--- config.mk ---
export PLATFORM = ihp-sg13g2
export DESIGN_NAME = seq_detector_1011_flat
export DESIGN_NICKNAME = d
export VERILOG_FILES = /design/src/rtl/seq_detector_1011_if.sv /design/src/rtl/seq_detector_1011.sv /design/src/flat_wrapper.sv
export SDC_FILE = /design/constraint.sdc
export NUM_CORES = 1
export LEC_CHECK = 0
export BUFFER_PORTS_ARGS = -buffer_cell sg13g2_buf_2
export CAP_MARGIN = 20
export CORE_AREA = 18 18 81 84
export CTS_BUF_LIST = sg13g2_buf_16
export CTS_CLUSTER_SIZE = 4
export DETAILED_ROUTE_END_ITERATION = 6
export DIE_AREA = 0 0 99 102
export HOLD_SLACK_MARGIN = 0.06
export SKIP_CTS_REPAIR_TIMING = 1
export SLEW_MARGIN = 0
export SYNTH_ARGS = -nofsm -noshare
export SYNTH_HDL_FRONTEND = slang
export SYNTH_SLANG_ARGS = --single-unit
--- constraint.sdc ---
create_clock -name clk -period 0.8 [get_ports clk]
set_input_delay 0.04 -clock clk [delete_from_list [all_inputs] [get_ports clk]]
set_output_delay 0.04 -clock clk [all_outputs]
set_load 0.02 [all_outputs]
--- src/rtl/seq_detector_1011_if.sv ---
// Serial bit / match-pulse bundle for seq_detector_1011.
// The optional match_count signal exists only when SEQ_DET_COUNT_EN is defined.
interface seq_detector_1011_if
`ifdef SEQ_DET_COUNT_EN
  #(parameter int COUNT_W = 8)
`endif
  ();
   logic seq;   // serial data bit; "sequence" is a reserved word in SystemVerilog
   logic tick;
`ifdef SEQ_DET_COUNT_EN
   logic [COUNT_W-1:0] match_count;
`endif

   modport master (
      output seq,
      input  tick
`ifdef SEQ_DET_COUNT_EN
      , input match_count
`endif
   );

   modport slave (
      input  seq,
      output tick
`ifdef SEQ_DET_COUNT_EN
      , output match_count
`endif
   );
endinterface

--- src/rtl/seq_detector_1011.sv ---
// Moore detector for the serial pattern 1-0-1-1. tick is high while the state is S4.
// Define SEQ_DET_COUNT_EN to add a saturating match counter on bus.match_count.
module seq_detector_1011 #(
   parameter bit OVERLAP = 1'b1
`ifdef SEQ_DET_COUNT_EN
   , parameter int COUNT_W = 8
`endif
) (
   input  logic                clk,
   input  logic                rst,
   seq_detector_1011_if.slave  bus
);

   typedef enum logic [2:0] {
      S0 = 3'd0,
      S1 = 3'd1,
      S2 = 3'd2,
      S3 = 3'd3,
      S4 = 3'd4
   } state_t;

   state_t state;
   state_t state_nxt;

   // NOTE: sequential state uses non-blocking assignments so all registers update together.
   always_ff @(posedge clk or negedge rst) begin
      if (!rst) state <= S0;
      else      state <= state_nxt;
   end

   // NOTE: next state gets a default before the case so no latch is inferred.
   always_comb begin
      state_nxt = S0;
      case (state)
         S0: state_nxt = bus.seq ? S1 : S0;
         S1: state_nxt = bus.seq ? S1 : S2;
         S2: state_nxt = bus.seq ? S3 : S0;
         S3: state_nxt = bus.seq ? S4 : S2;
         S4: begin
            // Overlap keeps the trailing "1" / "10" suffix; otherwise start over.
            if (OVERLAP) state_nxt = bus.seq ? S1 : S2;
            else         state_nxt = bus.seq ? S1 : S0;
         end
         default: state_nxt = S0;
      endcase
   end

   assign bus.tick = (state == S4);

`ifdef SEQ_DET_COUNT_EN
   logic [COUNT_W-1:0] match_count_q;

   always_ff @(posedge clk or negedge rst) begin
      if (!rst)
         match_count_q <= '0;
      else if ((state_nxt == S4) && (match_count_q != {COUNT_W{1'b1}}))
         match_count_q <= match_count_q + 1'b1;
   end

   assign bus.match_count = match_count_q;
`endif

endmodule

--- src/flat_wrapper.sv ---
// flat-port wrapper written by rule: the top's interface ports become plain ports
module seq_detector_1011_flat 
#(
   parameter bit OVERLAP = 1'b1

)
  (clk, rst, bus_seq, bus_tick);
  seq_detector_1011_if bus_i ();
  input  logic clk;
  input  logic rst;
  input wire logic [$bits(bus_i.seq)-1:0] bus_seq;
  output wire logic [$bits(bus_i.tick)-1:0] bus_tick;
  assign bus_i.seq = bus_seq;
  assign bus_tick = bus_i.tick;
  seq_detector_1011 #(.OVERLAP(OVERLAP)) u_core (.clk(clk), .rst(rst), .bus(bus_i));
endmodule
==> impl_metrics.toml, run 1 <==
[status]
status = "finished, final reports clean"

[layout]
finalNonFillerCells = 21
fillCellCount = 305
layout-drive-gt1-share_pct = 33.3
final_core_util_pct = 10.7
synthToLayoutAreaGrowth_pct = 65.0
biggestRegsByFlops = "u_core.state: 3 flops"
final_nets = 25
diodes = 0
regMostFlops = "u_core.state"
stdcell_area_um2 = 428
largest_register_ffs = 3

[pwr]
power_frac_clock_pct = 72.1
pwr-share-comb_pct = 3.0
power_frac_seq_pct = 24.9
vdd_ir_drop_max_uv = 2560
power_mw = 0.906
p_switching_mw = 0.125
leakagePower_nw = 227
p_sw_share_pct = 13.8
internal_power_mw = 0.781
power.density_nw_per_um2 = 2120

[sta]
setup_violations = 0
fanout_violations = 0
hold_viol = 0
period_minus_slack_ps = 628
slew_viol_final = 0
rsz0062_at_grt = "no"
setup_slack_ps = 172
worst_hold_slack_ps = 89.2
fmax_mhz = 1590
min_period_over_period_pct = 78.5
slew_headroom_pct = 96.1
clock_skew_ps = 0.571
tightestPinTransition_ps = 96.9
setup_tns_ps = 0

[floorplanning]
tap_cells = 0
die_w_um = 99
die_h_um = 102
initial_core_util_pct = 6.47
rows = 17
dieArea_um2 = 10100
ios = 4
core_area_um2 = 4010

[routing]
drt_iter0_markers = 11
viasPerCell = 5.57
vias = 117
drtPass1Iterations = 2
drc = 0
postRouteAntennaNets = 0
metal4_length_um = 0
wl_per_cell_um = 22.7
wl_metal3_um = 314
metal2_length_um = 161
routed_wl_um = 476

[placement]
dp_hpwl_um = 363
place_inst = 17
port_buffers = 3
place_ws_ps = 173
place_area_um2 = 287
gp_congestion = 0.451

[setup_path]
crit_path_cell_trace = "nand2b_1 -> mux2_1 -> o21ai_1"
cp.required_ps = 790
cp-end-kind = "register"
crit_type = "reg -> reg"
worstPathArrival_ps = 620
critPathBufInv = 0
crit_path_max_fanout = 5
slowest_stage = "dfrbpq_1"
startpoint_type = "register"
cp_slowest_stage_delay_ps = 190
cp_top_family = "flip-flops"

[yosys]
yosys_warnings = 1
synth_area_um2 = 259
ys_ff_latch = 3
muxShareOfSynthArea_pct = 6.99
synth.distinct_cells = 10
synth.net_count = 17
synthSimpleGateAreaFrac_pct = 20.3
synth_comb_area_leader = "simple AND/OR/NAND/NOR gates"
syn_area_per_cell_um2 = 18.5
ys_seq_area_share_pct = 56.6
synthCells = 14
synth_xor_area_share_pct = 0
synth-compound-area-share_pct = 11.9

[grt]
antenna_found_initial = 0
grt_usage_pct = 0.928
grt_pass1_wl_um = 784
grt_max_degree = 6
grt_overflow = 0
first_global_vias = 127

[clock_network]
clock_path_buffers = 2
clock_sinks = 3
clk_latency_ps = 120
cts-htree-levels = 1
cts_root_buffer = "buf_16"
cts_tree = "built"
cts.clk_slew.worst_paths_ps = 20
cts_buffers = 3

[flow_run]
cap_violations = 0

[min_path]
hold_class = "in -> reg"
==> power by group through the flow <==
stage          combinational, mW  sequential (mW)  clock (mW)
6_report                  0.0271            0.226       0.654
3_3_place_gp              0.0262            0.226           0
5_1_grt                   0.0297            0.228       0.675
4_1_cts                   0.0271            0.226       0.659
3_5_place_dp              0.0269            0.227           0
2_1_floorplan             0.0188            0.225           0
==> Yosys cell counts <==
library cell | count | area share [%]
dfrbpq_1 | 3 | 57
inv_1 | 2 | 4.2
o21ai_1 | 2 | 7.0
a21o_1 | 1 | 4.9
and2_1 | 1 | 3.5
and4_2 | 1 | 6.3
mux2_1 | 1 | 7.0
nand2b_1 | 1 | 3.5
nand4_1 | 1 | 4.2
nor2_1 | 1 | 2.8
==> final cells by class <==
| cell class | instances | area [um2] | area share, % |
|---|---|---|---|
| sequential | 3 | 147 | 34.3 |
| clock buffer | 3 | 136 | 31.8 |
| multi-input combinational | 9 | 102 | 23.7 |
| timing repair buffer | 3 | 27.2 | 6.36 |
| inverter | 2 | 10.9 | 2.54 |
| clock inverter | 1 | 5.44 | 1.27 |
==> routing by layer <==
metal	up-vias	global-route usage, %	share of wire [%]
Metal5	-	0	0
Metal4	0	0	0
Metal3	0	2.04	66
Metal2	51	1.60	34
Metal1	66	-	-
==> final timing paths <==
kind	start	end	slack [ps]	depth (start not counted)
min	bus_seq	u_core.state[1]$_DFF_PN0_	90	2
min in group asynchronous	rst	u_core.state[0]$_DFF_PN0_	110	1
max	u_core.state[1]$_DFF_PN0_	u_core.state[1]$_DFF_PN0_	170	3
max reg2reg	u_core.state[1]$_DFF_PN0_	u_core.state[1]$_DFF_PN0_	170	3
min reg2reg	u_core.state[1]$_DFF_PN0_	u_core.state[1]$_DFF_PN0_	330	2
max in group asynchronous	rst	u_core.state[2]$_DFF_PN0_	670	1
==> kinds of logic (layout without fill, tap and decap cells) <==
group	count (synthesis)	in the layout
AND/OR/NAND/NOR	5	5
AO/OA/AOI/OAI	3	3
flip-flops	3	3
buffers and inverters	2	9
multiplexers	1	1
==> layout by cell type, fill, tap and decap left out <==
master,n
and4_2,1
dfrbpq_1,3
buf_2,3
inv_1,3
nor2_1,1
buf_16,3
a21o_1,1
o21ai_1,2
mux2_1,1
nand2b_1,1
nand4_1,1
and2_1,1
No activity file was read; power rests on OpenSTA's default activity.
==> inputs of run 2 (changes only) <==
--- a/config.mk
+++ b/config.mk
@@ -5,6 +5,7 @@
 export SDC_FILE = /design/constraint.sdc
 export NUM_CORES = 1
 export LEC_CHECK = 0
+export ABC_AREA = 1
 export BUFFER_PORTS_ARGS = -buffer_cell sg13g2_buf_2
 export CAP_MARGIN = 20
 export CORE_AREA = 18 18 81 84
==> impl_metrics.toml, run 2 <==
[status]
status = "finished, final reports clean"

[placement]
place_inst = 20
place_ws_ps = 252
gp_congestion = 0.436
port_buffers = 3
dp_hpwl_um = 367

[sta]
slew_viol_final = 0
min_period_over_period_pct = 77.1
setup_tns_ps = 0
hold_viol = 0
clock_skew_ps = 0.515
fanout_violations = 0
fmax_mhz = 1620
tightestPinTransition_ps = 103
rsz0062_at_grt = "no"
setup_violations = 0
slew_headroom_pct = 95.9
period_minus_slack_ps = 617
setup_slack_ps = 183

[layout]
regMostFlops = "u_core.state"
synthToLayoutAreaGrowth_pct = 61.6
seq_area_um2 = 147
final_nets = 28
biggestRegsByFlops = "u_core.state: 3 flops"
finalNonFillerCells = 24
fillCellCount = 311
diodes = 0
multi_input_area_um2 = 102
largest_register_ffs = 3
layout-drive-gt1-share_pct = 50.0
most-common-layout-cells = "buf_16 (3), buf_2 (3), dfrbpq_1 (3)"

[pwr]
power_frac_clock_pct = 71.3
pwr-share-comb_pct = 3.5
p_switching_mw = 0.123
p_sw_share_pct = 13.7
power_frac_seq_pct = 25.2
internal_power_mw = 0.780
vdd_ir_drop_max_uv = 5720
leakagePower_nw = 224
power.density_nw_per_um2 = 2040

[setup_path]
crit_path_cell_trace = "inv_4 -> nand2_2 -> nor2b_1 -> buf_2"
worstPathArrival_ps = 580
slowest_stage = "dfrbpq_1"
crit_path_max_fanout = 3
startpoint_type = "register"
critPathBufInv = 2
reg2reg_depth = 4
r2r_start = "u_core.state[2]$_DFF_PN0_"
crit_type = "reg -> out"
cp.required_ps = 760
cp-end-kind = "primary output"
r2r_end = "u_core.state[1]$_DFF_PN0_"
r2r_slack_ps = 250
cp_slowest_stage_delay_ps = 210
cp_top_family = "flip-flops"

[yosys]
yosysMostFrequentCell = "dfrbpq_1"
yosys.area.top_type = "dfrbpq_1"
synthCells = 17
synth.distinct_cells = 12
synth_area_leaders = "dfrbpq_1 (54%), nand2_2 (7.9%), inv_2 (5.3%)"
synth_flop_cell = "dfrbpq_1"
yosys_warnings = 1
synth.top_cell.area_share_pct = 53.6
ys_seq_area_share_pct = 53.6
yosys-top-cells-count = "dfrbpq_1 (3), inv_2 (2), nand2_1 (2), nand2_2 (2)"
synth.net_count = 20
ys_ff_latch = 3
synth_area_um2 = 274
syn_area_per_cell_um2 = 16.1

[floorplanning]
rows = 17
die_h_um = 102
tap_cells = 0
core_area_um2 = 4010
dieArea_um2 = 10100
initial_core_util_pct = 6.83
die_w_um = 99
ios = 4

[routing]
routed_wl_um = 445
vias = 109
metal4_length_um = 0
wl_per_cell_um = 18.5
postRouteAntennaNets = 0
metal2_length_um = 358
wl_metal3_um = 87
drt_iter0_markers = 6
viasPerCell = 4.54
drtPass1Iterations = 2
drc = 0

[clock_network]
clock_path_buffers = 2
cts_root_buffer = "buf_16"
cts-htree-levels = 1
cts_buffers = 3
clk_latency_ps = 110
cts_tree = "built"
cts.clk_slew.worst_paths_ps = 20
clock_sinks = 3

[grt]
grt_max_degree = 5
first_global_vias = 119
grt_overflow = 0
grt_usage_pct = 0.939
antenna_found_initial = 0
grt_pass1_wl_um = 849

[min_path]
hold_start = "bus_seq"
hold_end = "u_core.state[2]$_DFF_PN0_"
hold_class = "in -> reg"
hold_path_depth = 3

[flow_run]
cap_violations = 0
==> run 2: cells by family after synthesis <==
logic type	after synthesis	share of synthesized area [%]
simple gates	10	33.8
buf+inv	3	9.27
flops	3	53.6
compound gates	1	3.31
==> run 2: stage by stage <==
| stage | utilization, % | area (um2) | total power, mW | hold WS, ps |
|---|---|---|---|---|
| after floorplan | - | 274 | 0.250 | 129 |
| after global placement | 7.51 | 301 | 0.260 | 221 |
| after detailed placement | 7.51 | 301 | 0.261 | 217 |
| after CTS | 11.0 | 443 | 0.912 | 93.8 |
| after global routing | 11.0 | 443 | 0.931 | 104 |
| final | 11.0 | 443 | 0.904 | 97.9 |
==> run 2: power by group through the flow <==
| stage | combinational (mW) | clock (mW) | sequential (mW) |
|---|---|---|---|
| after floorplan | 0.0224 | 0 | 0.227 |
| after global placement | 0.0311 | 0 | 0.229 |
| after detailed placement | 0.0316 | 0 | 0.229 |
| after CTS | 0.0318 | 0.652 | 0.228 |
| after global routing | 0.0375 | 0.664 | 0.230 |
| final | 0.0314 | 0.644 | 0.228 |
==> run 2: worst register-to-register path, stage by stage, from the launching register on <==
cell and delay [ps]:
dfrbpq_1 210, nor2_2 60, nor2_1 60, nand2_1 60, nand2_1 30
==> run 2: final cells by class <==
cell class                 count  area share, %
inverter                       3           5.74
timing repair buffer           3           6.15
multi-input combinational     11           23.0
clock inverter                 1           1.23
sequential                     3           33.2
clock buffer                   3           30.7
==> run 2: worst max-delay path by stage <==
stage / startpoint / slack, ps / cells past startpoint / to
after global placement: u_core.state[0]$_DFF_PN0_ / 260 / 5 / u_core.state[1]$_DFF_PN0_
after global routing: u_core.state[0]$_DFF_PN0_ / 140 / 4 / bus_tick
after floorplan: u_core.state[0]$_DFF_PN0_ / 290 / 5 / u_core.state[1]$_DFF_PN0_
after CTS: u_core.state[0]$_DFF_PN0_ / 170 / 4 / bus_tick
after detailed placement: u_core.state[0]$_DFF_PN0_ / 250 / 5 / u_core.state[1]$_DFF_PN0_
final: u_core.state[0]$_DFF_PN0_ / 180 / 4 / bus_tick
==> run 2: routing by layer <==
metal | share of wire (%) | vias to the layer above | GRT usage, %
Metal4 | 0 | 0 | 0
Metal2 | 80 | 39 | 3.24
Metal5 | 0 | - | 0
Metal3 | 20 | 0 | 0.780
Metal1 | - | 70 | -
